==> src/rtl/alu_sequencer_pkg.sv <==
// Shared types for the ALU sequencer: ALU opcodes, instruction field layout and FSM state encoding.
package alu_sequencer_pkg;

  localparam int DW = 8;   // operand/result width, fixed by the 8-bit immediate
  localparam int IW = 19;  // instruction word width

  typedef enum logic [2:0] {
    OP_ADD = 3'd0,
    OP_SUB = 3'd1,
    OP_AND = 3'd2,
    OP_OR  = 3'd3,
    OP_XOR = 3'd4,
    OP_MUL = 3'd5,
    OP_DIV = 3'd6,
    OP_CMP = 3'd7
  } alu_op_e;

  // Field order gives [18]=halt [17:15]=op [14:13]=rd [12:11]=ra [10:9]=rb [8]=use_imm [7:0]=imm.
  typedef struct packed {
    logic          halt;
    alu_op_e       op;
    logic [1:0]    rd;
    logic [1:0]    ra;
    logic [1:0]    rb;
    logic          use_imm;
    logic [DW-1:0] imm;
  } instr_t;

  typedef enum logic [2:0] {
    S_IDLE   = 3'd0,
    S_FETCH  = 3'd1,
    S_DECODE = 3'd2,
    S_ISSUE  = 3'd3,
    S_WAIT   = 3'd4,
    S_WB     = 3'd5,
    S_HALTED = 3'd6
  } seq_state_e;

  function automatic logic is_busy_state(seq_state_e s);
    return (s != S_IDLE) && (s != S_HALTED);
  endfunction

endpackage

==> src/rtl/alu_sequencer_if.sv <==
// Issue/result channel between the sequencer (master) and the execute unit (slave).
interface alu_sequencer_if
  import alu_sequencer_pkg::*;
();
  logic [2:0]    alu_opcode;
  logic [DW-1:0] alu_a;
  logic [DW-1:0] alu_b;
  logic          alu_valid;
  logic          alu_ready;
  logic          res_valid;
  logic [DW-1:0] alu_result;
  logic          alu_carry;

  modport master (
    output alu_opcode, alu_a, alu_b, alu_valid,
    input  alu_ready, res_valid, alu_result, alu_carry
  );

  modport slave (
    input  alu_opcode, alu_a, alu_b, alu_valid,
    output alu_ready, res_valid, alu_result, alu_carry
  );
endinterface

==> src/rtl/alu_sequencer_regfile.sv <==
// 4x8 register file: two combinational operand ports, one debug port, one synchronous write port.
module seq_regfile
  import alu_sequencer_pkg::*;
(
  input  logic          clk,
  input  logic          reset,
  input  logic          we,
  input  logic [1:0]    waddr,
  input  logic [DW-1:0] wdata,
  input  logic [1:0]    ra_sel,
  input  logic [1:0]    rb_sel,
  input  logic [1:0]    dbg_sel,
  output logic [DW-1:0] ra_data,
  output logic [DW-1:0] rb_data,
  output logic [DW-1:0] dbg_data
);

  logic [3:0][DW-1:0] regs_q;
  logic [3:0][DW-1:0] regs_d;

  // NOTE: every always_comb output gets a default first so no path leaves it unassigned (no latch).
  always_comb begin
    regs_d = regs_q;
    if (we) regs_d[waddr] = wdata;
  end

  // NOTE: state updates use <= so all flops sample pre-edge values regardless of block order.
  always_ff @(posedge clk) begin
    if (reset) regs_q <= '0;
    else       regs_q <= regs_d;
  end

  assign ra_data  = regs_q[ra_sel];
  assign rb_data  = regs_q[rb_sel];
  assign dbg_data = regs_q[dbg_sel];

endmodule

==> src/rtl/alu_sequencer.sv <==
// ALU sequencer: fetches instructions from a small program memory, reads operands from the
// register file, issues them to the execute unit and writes the returned result back.
module alu_sequencer
  import alu_sequencer_pkg::*;
#(
  parameter  int PROG_DEPTH = 16,
  localparam int AW         = $clog2(PROG_DEPTH)
) (
  input  logic                 clk,
  input  logic                 reset,
  input  logic                 prog_we,
  input  logic [AW-1:0]        prog_addr,
  input  logic [IW-1:0]        prog_wdata,
  input  logic                 start,
  output logic                 busy,
  output logic                 halted,
  output logic [AW-1:0]        pc,
  alu_sequencer_if.master      alu_if,
  output logic                 carry_flag,
  input  logic [1:0]           dbg_sel,
  output logic [DW-1:0]        dbg_data
);

  seq_state_e    state_q, state_d;
  logic [AW-1:0] pc_q, pc_d;
  instr_t        instr_q, instr_d;
  logic [2:0]    op_q, op_d;
  logic [DW-1:0] a_q, a_d, b_q, b_d;
  logic [DW-1:0] res_q, res_d;
  logic          res_c_q, res_c_d;
  logic          carry_q, carry_d;
  logic          rf_we;
  logic [DW-1:0] ra_data, rb_data;

  logic [IW-1:0] prog_mem [PROG_DEPTH];

  // NOTE: program memory has no reset; its contents survive reset and only the host rewrites them.
  always_ff @(posedge clk) begin
    if (prog_we && !busy) prog_mem[prog_addr] <= prog_wdata;
  end

  seq_regfile u_regfile (
    .clk      (clk),
    .reset    (reset),
    .we       (rf_we),
    .waddr    (instr_q.rd),
    .wdata    (res_q),
    .ra_sel   (instr_q.ra),
    .rb_sel   (instr_q.rb),
    .dbg_sel  (dbg_sel),
    .ra_data  (ra_data),
    .rb_data  (rb_data),
    .dbg_data (dbg_data)
  );

  always_comb begin
    state_d = state_q;
    pc_d    = pc_q;
    instr_d = instr_q;
    op_d    = op_q;
    a_d     = a_q;
    b_d     = b_q;
    res_d   = res_q;
    res_c_d = res_c_q;
    carry_d = carry_q;
    rf_we   = 1'b0;
    unique case (state_q)
      S_IDLE, S_HALTED: begin
        if (start) begin
          state_d = S_FETCH;
          pc_d    = '0;
        end
      end
      S_FETCH: begin
        instr_d = instr_t'(prog_mem[pc_q]);
        state_d = S_DECODE;
      end
      S_DECODE: begin
        if (instr_q.halt) begin
          state_d = S_HALTED;
        end else begin
          op_d    = instr_q.op;
          a_d     = ra_data;
          b_d     = instr_q.use_imm ? instr_q.imm : rb_data;
          state_d = S_ISSUE;
        end
      end
      S_ISSUE: if (alu_if.alu_ready) state_d = S_WAIT;
      S_WAIT: begin
        // The result is a one-cycle pulse, so hold it for the writeback cycle.
        if (alu_if.res_valid) begin
          res_d   = alu_if.alu_result;
          res_c_d = alu_if.alu_carry;
          state_d = S_WB;
        end
      end
      S_WB: begin
        rf_we   = 1'b1;
        carry_d = res_c_q;
        pc_d    = pc_q + AW'(1);
        state_d = S_FETCH;
      end
      default: state_d = S_IDLE;
    endcase
  end

  always_ff @(posedge clk) begin
    if (reset) begin
      state_q <= S_IDLE;
      pc_q    <= '0;
      op_q    <= '0;
      a_q     <= '0;
      b_q     <= '0;
      res_q   <= '0;
      res_c_q <= 1'b0;
      carry_q <= 1'b0;
    end else begin
      state_q <= state_d;
      pc_q    <= pc_d;
      op_q    <= op_d;
      a_q     <= a_d;
      b_q     <= b_d;
      res_q   <= res_d;
      res_c_q <= res_c_d;
      carry_q <= carry_d;
    end
  end

  always_ff @(posedge clk) instr_q <= instr_d;

  assign busy              = is_busy_state(state_q);
  assign halted            = (state_q == S_HALTED);
  assign pc                = pc_q;
  assign carry_flag        = carry_q;
  assign alu_if.alu_valid  = (state_q == S_ISSUE);
  assign alu_if.alu_opcode = op_q;
  assign alu_if.alu_a      = a_q;
  assign alu_if.alu_b      = b_q;

endmodule

==> src/flat_wrapper.sv <==
// flat-port wrapper written by rule: the top's interface ports become plain ports
module alu_sequencer_flat import alu_sequencer_pkg::*;
#(
  parameter  int PROG_DEPTH = 16,
  localparam int AW         = $clog2(PROG_DEPTH)
)
  (clk, reset, prog_we, prog_addr, prog_wdata, start, busy, halted, pc, carry_flag, dbg_sel, dbg_data, alu_if_alu_opcode, alu_if_alu_a, alu_if_alu_b, alu_if_alu_valid, alu_if_alu_ready, alu_if_res_valid, alu_if_alu_result, alu_if_alu_carry);
  alu_sequencer_if alu_if_i ();
  input  logic clk;
  input  logic reset;
  input  logic prog_we;
  input  logic [AW-1:0] prog_addr;
  input  logic [IW-1:0] prog_wdata;
  input  logic start;
  output logic busy;
  output logic halted;
  output logic [AW-1:0] pc;
  output logic carry_flag;
  input  logic [1:0] dbg_sel;
  output logic [DW-1:0] dbg_data;
  output wire logic [$bits(alu_if_i.alu_opcode)-1:0] alu_if_alu_opcode;
  output wire logic [$bits(alu_if_i.alu_a)-1:0] alu_if_alu_a;
  output wire logic [$bits(alu_if_i.alu_b)-1:0] alu_if_alu_b;
  output wire logic [$bits(alu_if_i.alu_valid)-1:0] alu_if_alu_valid;
  input wire logic [$bits(alu_if_i.alu_ready)-1:0] alu_if_alu_ready;
  input wire logic [$bits(alu_if_i.res_valid)-1:0] alu_if_res_valid;
  input wire logic [$bits(alu_if_i.alu_result)-1:0] alu_if_alu_result;
  input wire logic [$bits(alu_if_i.alu_carry)-1:0] alu_if_alu_carry;
  assign alu_if_alu_opcode = alu_if_i.alu_opcode;
  assign alu_if_alu_a = alu_if_i.alu_a;
  assign alu_if_alu_b = alu_if_i.alu_b;
  assign alu_if_alu_valid = alu_if_i.alu_valid;
  assign alu_if_i.alu_ready = alu_if_alu_ready;
  assign alu_if_i.res_valid = alu_if_res_valid;
  assign alu_if_i.alu_result = alu_if_alu_result;
  assign alu_if_i.alu_carry = alu_if_alu_carry;
  alu_sequencer #(.PROG_DEPTH(PROG_DEPTH)) u_core (.clk(clk), .reset(reset), .prog_we(prog_we), .prog_addr(prog_addr), .prog_wdata(prog_wdata), .start(start), .busy(busy), .halted(halted), .pc(pc), .alu_if(alu_if_i), .carry_flag(carry_flag), .dbg_sel(dbg_sel), .dbg_data(dbg_data));
endmodule
==> config.mk <==
export PLATFORM = ihp-sg13g2
export DESIGN_NAME = alu_sequencer_flat
export DESIGN_NICKNAME = d
export VERILOG_FILES = /design/src/rtl/alu_sequencer_pkg.sv /design/src/rtl/alu_sequencer_if.sv /design/src/rtl/alu_sequencer_regfile.sv /design/src/rtl/alu_sequencer.sv /design/src/flat_wrapper.sv
export SDC_FILE = /design/constraint.sdc
export NUM_CORES = 1
export LEC_CHECK = 0
export BUFFER_PORTS_ARGS = -buffer_cell sg13g2_buf_2
export CORE_MARGIN = 25
export CORE_UTILIZATION = 55
export CTS_CLUSTER_SIZE = 7
export DETAILED_ROUTE_END_ITERATION = 16
export PLACE_DENSITY = 0.75
export SETUP_SLACK_MARGIN = 0.4
export SLEW_MARGIN = 40
export SYNTH_ARGS = -nofsm -noshare
export SYNTH_HDL_FRONTEND = slang
export SYNTH_HIERARCHICAL = 1
export SYNTH_SLANG_ARGS = --single-unit
==> constraint.sdc <==
create_clock -name clk -period 1.68 [get_ports clk]
set_clock_uncertainty 0.15 [all_clocks]
set_input_delay 0.168 -clock clk [delete_from_list [all_inputs] [get_ports clk]]
set_output_delay 0.168 -clock clk [all_outputs]
set_load 0.1 [all_outputs]
==> impl_metrics.sql, run 1 <==
INSERT INTO impl_metrics (metric_group, metric, value, unit) VALUES
('clock_network', 'ctsLongestPathBuffers', '3', ''),
('yosys', 'synthesis.area_per_instance', '23.2', 'um^2'),
('die', 'taps', '0', ''),
('clock_network', 'cts.reportedPaths.clkPinSlew', '0.03', 'ns'),
('clock_network', 'tritoncts', 'done', ''),
('sta', 'setup_repair_after_global_routing_missed_its_margin', 'yes', ''),
('yosys', 'netlist.area_leader.share', '0.560', ''),
('clock_network', 'cts.root.buffer_cell', 'sg13g2_buf_8', ''),
('die', 'fp.dieArea', '89600', 'um^2'),
('yosys', 'synth_common_cells', 'sg13g2_dfrbpq_1, sg13g2_mux2_1, sg13g2_o21ai_1', ''),
('yosys', 'yosysSeqAreaShare', '0.560', ''),
('yosys', 'post_synth_num_cell_types', '34', ''),
('sta', 'setup_viol', '0', ''),
('sta', 'final_period_minus_worst_setup_slack', '1.67', 'ns'),
('placed_design', 'port-buffer-count', '74', ''),
('route', 'ant_nets', '0', ''),
('yosys', 'synth_largest_area_cell', 'sg13g2_dfrbpq_1', ''),
('yosys', 'synthesis.area', '34200', 'um^2'),
('critical_path', 'timing.reg2reg.worst_path_depth', '9', ''),
('die', 'core-area', '61100', 'um^2'),
('sta', 'report.final.hold_viol_count', '0', ''),
('cells_and_area', 'drive_gt1_frac', '0.179', ''),
('clock_network', 'tritoncts_num_sinks', '391', ''),
('power', 'cellPowerDensity', '687', 'nW/um^2'),
('cells_and_area', 'layout.core_utilization', '0.738', ''),
('clock_network', 'htree_levels', '3', ''),
('grt', 'grt_pass1_vias', '13900', ''),
('critical_path', 'path_max_fanout', '8', ''),
('yosys', 'yosys.cell_count.top_type', 'sg13g2_dfrbpq_1', ''),
('critical_path', 'worst_path_largest_cell_delay', '0.21', 'ns'),
('clock_network', 'worst_skew_pair.late_latency', '0.36', 'ns'),
('yosys', 'synth_seq_cells', '391', ''),
('die', 'die_width', '299', 'um'),
('sta', 'fanout_violations', '0', ''),
('yosys', 'most_common_flop_cell_mapped_by_yosys', 'sg13g2_dfrbpq_1', ''),
('yosys', 'synth.yosys.warnings', '5', ''),
('route', 'route.detailed.wl_per_inst', '33.6', 'um'),
('route', 'drt-total-wl', '75.3', 'mm'),
('critical_path', 'setup.worst_path.end_class', 'flip-flop', ''),
('critical_path', 'cpMaxStageDelayCell', 'sg13g2_nand3b_1', ''),
('clock_network', 'numCtsBuffers', '65', ''),
('sta', 'tightest_slew', '0.318', 'ns'),
('die', 'die_y', '299', 'um'),
('critical_path', 'crit_path_cell_trace', 'xnor2_1 > buf_1 > nand2_2 > nor3_2 > nand3b_1 > buf_2 > buf_16 > buf_8 > mux2_1', ''),
('cells_and_area', 'antenna_cells_inserted', '0', ''),
('critical_path', 'crit-reg2reg-launch', 'u_core/state_q[2]$_SDFFE_PP0P_', ''),
('grt', 'globalRoute.totalOverflow', '0', ''),
('yosys', 'syn_inst', '1477', ''),
('die', 'ioPinCount', '75', ''),
('min_path', 'hold_class', 'in -> reg', ''),
('sta', 'setup_tns', '0', 'ns'),
('route', 'drt-initial-drc-count', '747', ''),
('sta', 'period_share', '0.993', ''),
('die', 'row_count', '65', ''),
('sta', 'timing.slew.headroom', '0.873', ''),
('sta', 'worst_hold_slack', '0.0383', 'ns'),
('critical_path', 'worst_ep_required_time', '1.74', 'ns'),
('critical_path', 'startpoint_type', 'flip-flop', ''),
('die', 'initial_utilization', '0.560', ''),
('sta', 'timing.final.max_slew_violations', '0', ''),
('power', 'vdd_ir_drop_max', '7070', 'uV'),
('run', 'cap_violations', '0', ''),
('sta', 'clock.fmax', '0.599', 'GHz'),
('route', 'drt-pass1-iter-count', '5', ''),
('placed_design', 'gp_congestion', '0.523', ''),
('route', 'viasPerCell', '6.09', ''),
('grt', 'grt_start_max_net_pins', '9', ''),
('grt', 'grt_antenna_before_repair', '0', ''),
('placed_design', 'dpl.hpwl', '49.6', 'mm'),
('run_status', 'status', 'finished clean', ''),
('cells_and_area', 'synthToLayoutAreaGrowth', '31.8', '%');
## state kept, by name, indices dropped and copies added, names as in the netlist
signal                    cells
u_core/alu_if.alu_opcode      3
u_core/u_regfile/regs_q      32
u_core/state_q                3
u_core/res_q                  8
u_core/instr_q               19
u_core/prog_mem             304
u_core/res_c_q                1
u_core/carry_flag             1
u_core/alu_if.alu_a           8
u_core/pc                     4
u_core/alu_if.alu_b           8
## metal layers
layer | share of wire | track usage | up-vias | wire length (um)
Metal4 | 0.051 | 0.00469 | 8 | 3880
Metal3 | 0.41 | 0.159 | 485 | 31200
Metal2 | 0.53 | 0.263 | 6416 | 40200
Metal1 | - | - | 6770 | -
Metal5 | 0.00064 | 0 | - | 48
## cell usage in the layout, fill, tap and decap left out, drive strengths merged, types with 5 or more instances in the layout
master	synthesis	routed
buf	148	496
tiehi	2	391
dfrbpq	391	391
mux2	363	363
o21ai	101	101
nor2	80	80
nand2b	60	60
nand2	57	57
mux4	53	53
a21oi	42	42
nand3b	32	32
a22oi	32	32
dlygate4sd3	0	30
nor2b	29	29
nand3	20	20
nand4	14	14
or2	13	13
nor3	13	13
and2	12	12
inv	4	5
## power by group
part           switching, mW  internal [mW]
logic                   1.93           2.95
registers               1.22           16.7
clock network           2.88           5.32
## metrics by stage
| stage | cell area, um^2 | instances | setup slack [ns] | total power, mW |
|---|---|---|---|---|
| 2_1_floorplan | 37400 | 1866 | 0.334 | 20.9 |
| 3_3_place_gp | 38000 | 2003 | 0.0633 | 21.9 |
| 3_5_place_dp | 38000 | 2003 | 0.0345 | 22.1 |
| 4_1_cts | 44000 | 2202 | 0.215 | 30.5 |
| 5_1_grt | 45100 | 2245 | -0.0185 | 31.8 |
| 6_report | 45100 | 2245 | 0.0119 | 31.0 |
## worst max path at each step
stage	startpoint	to	slack, ns
after global placement	prog_we	u_core/prog_mem[5][9]$_DFFE_PP_	0.06
after CTS	u_core/state_q[2]$_SDFFE_PP0P_	u_core/prog_mem[12][2]$_DFFE_PP_	0.22
final	u_core/state_q[2]$_SDFFE_PP0P_	u_core/prog_mem[2][4]$_DFFE_PP_	0.01
after floorplan	u_core/state_q[1]$_SDFFE_PP0P_	u_core/prog_mem[13][10]$_DFFE_PP_	0.33
after detailed placement	prog_we	u_core/prog_mem[5][12]$_DFFE_PP_	0.03
after global routing	u_core/state_q[2]$_SDFFE_PP0P_	u_core/prog_mem[2][4]$_DFFE_PP_	-0.02
## timing repair
item	4_1_cts	5_1_grt
resized for setup	257	97
hold buffers	29	1
endpoints found under the hold margin	85	4
setup endpoints to repair	397	398
gates cloned	0	0
setup buffers	86	42
pin swaps	41	29
## critical path, delay by kind of cell, from the launching register on
family / cells / cell delay (ns)
flops: 1 / 0.19
simple gates: 3 / 0.45
xor+xnor: 1 / 0.14
buf+inv: 4 / 0.46
mux: 1 / 0.14
## final cells by class
class / instances / area, um^2
clock buffers: 83 / 2880
clock inverters: 1 / 5.44
repair buffers: 443 / 6680
fillers: 2291 / 16000
tie cells: 391 / 2840
inverters: 4 / 29.0
flip-flops and latches: 391 / 19200
multi-input cells: 932 / 13400
## logic make-up after synthesis
kind of cell	share of synthesized area
AO/OA/AOI/OAI	0.0489
XOR/XNOR	0.00127
buffers and inverters	0.0503
flip-flops	0.560
multiplexers	0.252
other	0.000424
AND/OR/NAND/NOR	0.0874
(Power assumes the default switching activity.)
==> run 2, diff against run 1 <==
--- a/config.mk
+++ b/config.mk
@@ -5,12 +5,11 @@
 export SDC_FILE = /design/constraint.sdc
 export NUM_CORES = 1
 export LEC_CHECK = 0
-export BUFFER_PORTS_ARGS = -buffer_cell sg13g2_buf_2
 export CORE_MARGIN = 25
-export CORE_UTILIZATION = 55
+export CORE_UTILIZATION = 30
 export CTS_CLUSTER_SIZE = 7
 export DETAILED_ROUTE_END_ITERATION = 16
-export PLACE_DENSITY = 0.75
+export DONT_BUFFER_PORTS = 1
 export SETUP_SLACK_MARGIN = 0.4
 export SLEW_MARGIN = 40
 export SYNTH_ARGS = -nofsm -noshare
==> run 2 against run 1 <==
The flow now finishes with violations (negative hold slack, max-fanout violations). Flip-flop and latch count did not move. Total power rose by 0.31%. Largest cell class unchanged. Clock-buffer cell count fell by 6. First-iteration DRC count fell by 6.4%. Register-to-register slack improved by 0.099 ns. Final area fell by 0.27%. Critical path depth did not move. Cell count fell by 1.7%. Combinational power fell by 5.3%. Worst hold slack got worse by 0.17 ns. Clock power rose by 5.1%. Critical path type unchanged. Fmax rose by 6.3%.
==> impl_metrics.sql, run 2 (same netlist as run 1, synthesis figures left out) <==
INSERT INTO impl_metrics (metric_group, metric, value, unit) VALUES
('route', 'drt_drc_violations_left', '0', ''),
('sta', 'final_period_minus_worst_setup_slack', '1.57', 'ns'),
('route', 'drt-initial-drc-count', '699', ''),
('critical_path', 'cpMaxStageDelayCell', 'sg13g2_dfrbpq_2', ''),
('sta', 'clock.fmax', '0.637', 'GHz'),
('power', 'p_leak', '4570', 'nW'),
('power', 'sw_frac_of_total', '0.188', ''),
('sta', 'report.final.hold_viol_count', '32', ''),
('cells_and_area', 'biggest_registers_after_layout', 'u_core/prog_mem: 304 flops, u_core/u_regfile/regs_q: 32 flops, u_core/instr_q: 19 flops', ''),
('route', 'drt-pass1-iter-count', '5', ''),
('run_status', 'status', 'finished, violations left', ''),
('run_status', 'violated_checks', 'negative hold slack, max-fanout violations', ''),
('clock_network', 'tritoncts_num_sinks', '391', ''),
('min_path', 'hold-path-cell-count', '1', ''),
('die', 'initial_utilization', '0.305', ''),
('placed_design', 'dpl.hpwl', '51.7', 'mm'),
('grt', 'globalRoute.totalOverflow', '0', ''),
('clock_network', 'numCtsBuffers', '65', ''),
('sta', 'worst_hold_slack', '-0.128', 'ns'),
('sta', 'setup_repair_after_global_routing_missed_its_margin', 'yes', ''),
('die', 'fp.dieArea', '150000', 'um^2'),
('die', 'taps', '0', ''),
('route', 'viasPerCell', '5.89', ''),
('critical_path', 'cp.arrival', '1.58', 'ns'),
('cells_and_area', 'layout.cells.most_common_list', 'sg13g2_tiehi, sg13g2_mux2_1, sg13g2_dfrbpq_1', ''),
('sta', 'timing.final.max_slew_violations', '0', ''),
('cells_and_area', 'largest-register', 'u_core/prog_mem', ''),
('sta', 'period_share', '0.934', ''),
('route', 'metal3_wirelength', '33.3', 'mm'),
('power', 'cellPowerDensity', '691', 'nW/um^2'),
('sta', 'setup_tns', '0', 'ns'),
('critical_path', 'worst_ep_required_time', '1.69', 'ns'),
('cells_and_area', 'multiInputGateArea', '13500', 'um^2'),
('sta', 'timing.slew.headroom', '0.813', ''),
('power', 'power_frac_clock', '0.277', ''),
('placed_design', 'port-buffer-count', '0', ''),
('clock_network', 'tritoncts', 'done', ''),
('run', 'cap_violations', '0', ''),
('route', 'routed-wl-metal4', '2.21', 'mm'),
('cells_and_area', 'fillCellCount', '6521', ''),
('grt', 'grt_antenna_before_repair', '1', ''),
('clock_network', 'ctsLongestPathBuffers', '3', ''),
('sta', 'fanout_violations', '1', ''),
('route', 'vias', '13000', ''),
('critical_path', 'crit_path_cell_trace', 'xnor2_1 > and2_2 > nand3b_1 > buf_4 > buf_1 > nor2_2 > buf_8 > buf_8 > mux2_1', ''),
('power', 'vdd_ir_drop_max', '10400', 'uV'),
('clock_network', 'cts.reportedPaths.clkPinSlew', '0.03', 'ns'),
('route', 'ant_nets', '0', ''),
('grt', 'grt_usage', '0.0614', ''),
('die', 'ioPinCount', '75', ''),
('power', 'internal-power', '25.2', 'mW'),
('power', 'combinationalPowerShare', '0.149', ''),
('cells_and_area', 'antenna_cells_inserted', '0', ''),
('die', 'die_y', '388', 'um'),
('sta', 'tightest_slew', '0.468', 'ns'),
('route', 'route.detailed.wl_per_inst', '33.9', 'um'),
('cells_and_area', 'synthToLayoutAreaGrowth', '31.4', '%'),
('grt', 'grt_pass1_vias', '13300', ''),
('min_path', 'hold_class', 'in -> reg', ''),
('critical_path', 'dominant_cell_type_by_count_on_the_critical_path', 'sg13g2_buf_8', ''),
('route', 'top_signal_layer_used', 'Metal5', ''),
('power', 'p_switching', '5.83', 'mW'),
('critical_path', 'setup.worst_path.class', 'reg -> reg', ''),
('route', 'drt-total-wl', '74.7', 'mm'),
('critical_path', 'path_max_fanout', '6', ''),
('die', 'row_count', '88', ''),
('placed_design', 'gp_congestion', '0.517', ''),
('clock_network', 'cts.root.buffer_cell', 'sg13g2_buf_16', ''),
('die', 'core-area', '112000', 'um^2'),
('die', 'die_width', '388', 'um'),
('cells_and_area', 'nets', '2235', ''),
('critical_path', 'timing.reg2reg.worst_path_depth', '9', ''),
('clock_network', 'htree_levels', '3', ''),
('cells_and_area', 'largest_reg_flops', '304', ''),
('cells_and_area', 'layout.area.seq', '19200', 'um^2'),
('critical_path', 'startpoint_type', 'flip-flop', ''),
('cells_and_area', 'layout_commonest_cell', 'sg13g2_tiehi', ''),
('cells_and_area', 'drive_gt1_frac', '0.156', ''),
('sta', 'setup_viol', '0', ''),
('power', 'power.share.sequential', '0.574', ''),
('critical_path', 'worst_path_largest_cell_delay', '0.20', 'ns'),
('route', 'metal2_wl', '39.2', 'mm'),
('critical_path', 'setup.worst_path.end_class', 'flip-flop', ''),
('grt', 'grt_pass1_wl', '105', 'mm'),
('clock_network', 'worst_skew_pair.late_latency', '0.29', 'ns'),
('grt', 'grt_start_max_net_pins', '85', '');
==> run 2: cell count changes in the layout (fill, tap and decap cells not counted), sizes merged <==
cell         change
buf             -57
dlygate4sd3     +18
==> run 2: path summary, 6_finish.rpt <==
kind | from | end | slack [ns]
setup / recovery | u_core/state_q[2]$_SDFFE_PP0P_ | u_core/prog_mem[6][6]$_DFFE_PP_ | 0.11
hold / removal | prog_wdata[9] | u_core/prog_mem[8][9]$_DFFE_PP_ | -0.13
setup reg to reg | u_core/state_q[2]$_SDFFE_PP0P_ | u_core/prog_mem[6][6]$_DFFE_PP_ | 0.11
hold reg to reg | u_core/alu_if.alu_opcode[1]$_SDFFE_PP0P_ | u_core/alu_if.alu_opcode[1]$_SDFFE_PP0P_ | 0.14
==> run 2: power by group through the flow <==
stage	sequential (mW)	clock (mW)	combinational, mW
finish	17.8	8.62	4.62
global route	18.1	8.98	4.99
CTS	17.8	8.64	4.41
detailed placement	17.9	0	4.07
global placement	17.8	0	4.01
floorplan	17.5	0	3.42
==> run 2: layout make-up <==
class,count,area share
timing repair buffer,410,0.141
clock buffer,77,0.0675
sequential,391,0.428
tie,391,0.0631
inverter,4,0.000686
clock inverter,1,0.000121
multi-input combinational,932,0.300
==> run 2: per-stage QoR <==
stage | std cells | worst slack [ns] | util | instance area (um^2) | total power, mW
6_report | 2206 | 0.111 | 0.401 | 44900 | 31.1
5_1_grt | 2206 | 0.00888 | 0.401 | 44900 | 32.0
4_1_cts | 2082 | 0.180 | 0.383 | 43000 | 30.9
3_5_place_dp | 1896 | 0.00676 | 0.332 | 37200 | 22.0
3_3_place_gp | 1896 | 0.0554 | 0.332 | 37200 | 21.8
2_1_floorplan | 1866 | 0.334 | - | 37400 | 20.9
==> run 2: metal layers <==
layer,vias to the layer above,track usage
Metal1,6678,-
Metal2,6013,0.147
Metal3,299,0.100
Metal4,12,0.00323
Metal5,-,0
==> run 2: what timing repair did <==
item / CTS / global route
endpoints found under the setup margin: 401 / 403
hold buffers: 36 / 13
setup buffers: 72 / 72
hold endpoints to repair: 372 / 92
pin swaps: 33 / 29
gates resized for setup: 186 / 137
==> run 2: worst max-delay path: cells and delay by family (launching register included) <==
family	cells	cell delay, ns
AND/OR/NAND/NOR	3	0.41
buffers and inverters	4	0.39
flip-flops	1	0.20
multiplexers	1	0.16
XOR/XNOR	1	0.14
==> run 3, diff against run 2 <==
--- a/config.mk
+++ b/config.mk
@@ -5,11 +5,14 @@
 export SDC_FILE = /design/constraint.sdc
 export NUM_CORES = 1
 export LEC_CHECK = 0
+export CELL_PAD_IN_SITES_DETAIL_PLACEMENT = 0
+export CELL_PAD_IN_SITES_GLOBAL_PLACEMENT = 1
 export CORE_MARGIN = 25
 export CORE_UTILIZATION = 30
 export CTS_CLUSTER_SIZE = 7
 export DETAILED_ROUTE_END_ITERATION = 16
 export DONT_BUFFER_PORTS = 1
+export PLACE_DENSITY_LB_ADDON = 0.1
 export SETUP_SLACK_MARGIN = 0.4
 export SLEW_MARGIN = 40
 export SYNTH_ARGS = -nofsm -noshare
==> run 3 against run 2 <==
The run still ends with negative hold slack, max-fanout violations unresolved. Combinational power up 8.2%. Critical path depth unchanged. Sequential power about the same. Fmax down 3.5%. Clock-buffer cell count down 7. Flip-flop and latch count unchanged. Final area up 3.6%. Cell count up 1.3%. Non-clock buffer count up 35. Total power up 1.1%. Clock power about the same. Critical endpoint is now u_core/prog_mem[8][2]$_DFFE_PP_. Highest routed layer unchanged.
==> impl_metrics.sql, run 3 (same netlist as run 1, synthesis figures left out) <==
INSERT INTO impl_metrics (metric_group, metric, value, unit) VALUES
('route', 'drt_drc_violations_left', '0', ''),
('critical_path', 'cp.arrival', '1.65', 'ns'),
('sta', 'report.final.hold_viol_count', '48', ''),
('critical_path', 'setup.worst_path.end_class', 'flip-flop', ''),
('power', 'power.share.sequential', '0.566', ''),
('power', 'cellPowerDensity', '674', 'nW/um^2'),
('critical_path', 'setup.worst_path.class', 'reg -> reg', ''),
('route', 'drt-initial-drc-count', '476', ''),
('clock_network', 'htree_levels', '3', ''),
('sta', 'fanout_violations', '2', ''),
('cells_and_area', 'biggest_registers_after_layout', 'u_core/prog_mem: 304 flops, u_core/u_regfile/regs_q: 32 flops, u_core/instr_q: 19 flops', ''),
('cells_and_area', 'synthToLayoutAreaGrowth', '36.1', '%'),
('min_path', 'hold_class', 'in -> reg', ''),
('sta', 'clock.fmax', '0.615', 'GHz'),
('critical_path', 'startpoint_type', 'flip-flop', ''),
('grt', 'grt_antenna_before_repair', '1', ''),
('cells_and_area', 'layout_commonest_cell', 'sg13g2_tiehi', ''),
('power', 'p_leak', '4490', 'nW'),
('cells_and_area', 'fillCellCount', '6569', ''),
('clock_network', 'ctsLongestPathBuffers', '3', ''),
('critical_path', 'worst_ep_required_time', '1.71', 'ns'),
('route', 'drt-pass1-iter-count', '4', ''),
('die', 'die_width', '388', 'um'),
('die', 'ioPinCount', '75', ''),
('critical_path', 'critPathLaunch', 'u_core/state_q[2]$_SDFFE_PP0P_', ''),
('sta', 'setup_viol', '0', ''),
('run', 'cap_violations', '0', ''),
('route', 'vias', '12600', ''),
('grt', 'grt_start_max_net_pins', '85', ''),
('power', 'power_frac_clock', '0.275', ''),
('critical_path', 'reg2reg_setup_slack', '0.05', 'ns'),
('clock_network', 'cts.reportedPaths.clkPinSlew', '0.02', 'ns'),
('power', 'design_power_total', '31.4', 'mW'),
('placed_design', 'dpl.hpwl', '56.4', 'mm'),
('sta', 'timing.final.max_slew_violations', '0', ''),
('power', 'internal-power', '25.5', 'mW'),
('die', 'fp.dieArea', '150000', 'um^2'),
('power', 'combinationalPowerShare', '0.159', ''),
('clock_network', 'tritoncts_num_sinks', '391', ''),
('route', 'viasPerCell', '5.63', ''),
('sta', 'timing.slew.headroom', '0.812', ''),
('min_path', 'hp-start', 'prog_wdata[13]', ''),
('cells_and_area', 'nets', '2270', ''),
('clock_network', 'tritoncts', 'done', ''),
('cells_and_area', 'largest-register', 'u_core/prog_mem', ''),
('cells_and_area', 'largest_reg_flops', '304', ''),
('placed_design', 'port-buffer-count', '0', ''),
('placed_design', 'gp_congestion', '0.511', ''),
('cells_and_area', 'drive_gt1_frac', '0.194', ''),
('clock_network', 'numCtsBuffers', '65', ''),
('clock_network', 'worst_skew_pair.late_latency', '0.29', 'ns'),
('run_status', 'status', 'finished, violations left', ''),
('die', 'core-area', '112000', 'um^2'),
('power', 'sw_frac_of_total', '0.188', ''),
('sta', 'final_period_minus_worst_setup_slack', '1.63', 'ns'),
('critical_path', 'path_max_fanout', '4', ''),
('cells_and_area', 'antenna_cells_inserted', '0', ''),
('sta', 'worst_hold_slack', '-0.139', 'ns'),
('power', 'vdd_ir_drop_max', '23200', 'uV'),
('grt', 'grt_usage', '0.0688', ''),
('grt', 'grt_pass1_wl', '114', 'mm'),
('critical_path', 'crit-reg2reg-launch', 'u_core/state_q[2]$_SDFFE_PP0P_', ''),
('clock_network', 'cts.root.buffer_cell', 'sg13g2_buf_16', ''),
('cells_and_area', 'layout.core_utilization', '0.415', ''),
('die', 'row_count', '88', ''),
('route', 'ant_nets', '0', ''),
('run_status', 'violated_checks', 'negative hold slack, max-fanout violations', ''),
('route', 'route.detailed.wl_per_inst', '36.5', 'um'),
('cells_and_area', 'layout.cells.most_common_list', 'sg13g2_tiehi, sg13g2_mux2_1, sg13g2_dfrbpq_1', ''),
('die', 'die_y', '388', 'um'),
('sta', 'tightest_slew', '0.472', 'ns'),
('power', 'p_switching', '5.91', 'mW'),
('sta', 'setup_repair_after_global_routing_missed_its_margin', 'yes', ''),
('die', 'initial_utilization', '0.305', ''),
('die', 'taps', '0', ''),
('grt', 'globalRoute.totalOverflow', '0', ''),
('route', 'drt-total-wl', '81.5', 'mm'),
('grt', 'grt_pass1_vias', '13800', ''),
('sta', 'period_share', '0.967', '');
## run 3: cell types whose count changed in the layout (fill, tap and decap cells not counted), moves of 7 or more
| cell | previous run | this run |
|---|---|---|
| sg13g2_nor3_1 | 10 | 3 |
| sg13g2_a21oi_2 | 7 | 19 |
| sg13g2_buf_8 | 80 | 93 |
| sg13g2_nor2_1 | 68 | 58 |
| sg13g2_nand2_2 | 11 | 25 |
| sg13g2_buf_16 | 101 | 126 |
| sg13g2_nor2_2 | 12 | 22 |
| sg13g2_a21oi_1 | 35 | 23 |
| sg13g2_nor3_2 | 3 | 10 |
| sg13g2_buf_1 | 183 | 168 |
| sg13g2_buf_4 | 20 | 27 |
| sg13g2_nand2_1 | 46 | 32 |
## run 3: path summary, 6_finish.rpt
kind                                         end  depth (start not counted)
max              u_core/prog_mem[8][2]$_DFFE_PP_                          9
min             u_core/prog_mem[7][13]$_DFFE_PP_                          1
max reg2reg      u_core/prog_mem[8][2]$_DFFE_PP_                          9
min reg2reg  u_core/alu_if.alu_a[4]$_SDFFE_PP0P_                          2
## run 3: layout make-up
class / instances / area, um^2 / share of cell area
flip-flops and latches: 391 / 19200 / 0.413
multi-input cells: 932 / 13700 / 0.294
repair buffers: 445 / 7790 / 0.167
clock buffers: 70 / 2980 / 0.0641
tie cells: 391 / 2840 / 0.0609
inverters: 4 / 30.8 / 0.000662
clock inverters: 1 / 5.44 / 0.000117
## run 3: worst max-delay path, stage by stage, from the launching register on
cell,delay [ns]
sg13g2_dfrbpq_2,0.18
sg13g2_xnor2_1,0.12
sg13g2_and2_2,0.16
sg13g2_buf_1,0.09
sg13g2_nand3b_1,0.10
sg13g2_buf_4,0.11
sg13g2_or3_2,0.28
sg13g2_buf_2,0.12
sg13g2_buf_8,0.08
sg13g2_mux2_1,0.12
## run 3: layer usage
layer / vias to the layer above / track usage / part of all wire / routed length (um)
Metal2: 5759 / 0.161 / 0.52 / 42400
Metal4: 2 / 0 / 0.0082 / 666
Metal3: 64 / 0.118 / 0.47 / 38300
Metal5: - / 0 / 0.00017 / 14
Metal1: 6751 / - / - / -
## run 3: stage by stage
step	hold slack, ns	cell area [um^2]	cells	TNS, ns	setup slack, ns
detailed placement	0.119	37600	1917	-0.662	-0.0689
floorplan	0.123	37400	1866	0	0.334
CTS	-0.252	45100	2160	0	0.0864
global route	-0.190	46600	2234	-2.59	-0.0612
global placement	0.113	37600	1917	-0.691	-0.0658
finish	-0.139	46600	2234	0	0.0546
## run 3: what timing repair did
item | CTS | global route
setup endpoints to repair | 399 | 403
cloned | 0 | 0
setup buffers | 130 | 37
resized for setup | 343 | 116
hold buffers | 42 | 6
pin swaps | 73 | 43
hold endpoints to repair | 372 | 124
## run 3: power groups by stage
stage / combinational, mW / clock (mW) / sequential, mW
floorplan: 3.42 / 0 / 17.5
global placement: 4.14 / 0 / 17.9
detailed placement: 4.17 / 0 / 17.9
CTS: 4.76 / 8.75 / 17.8
global route: 5.42 / 9.09 / 18.0
finish: 5.00 / 8.62 / 17.8
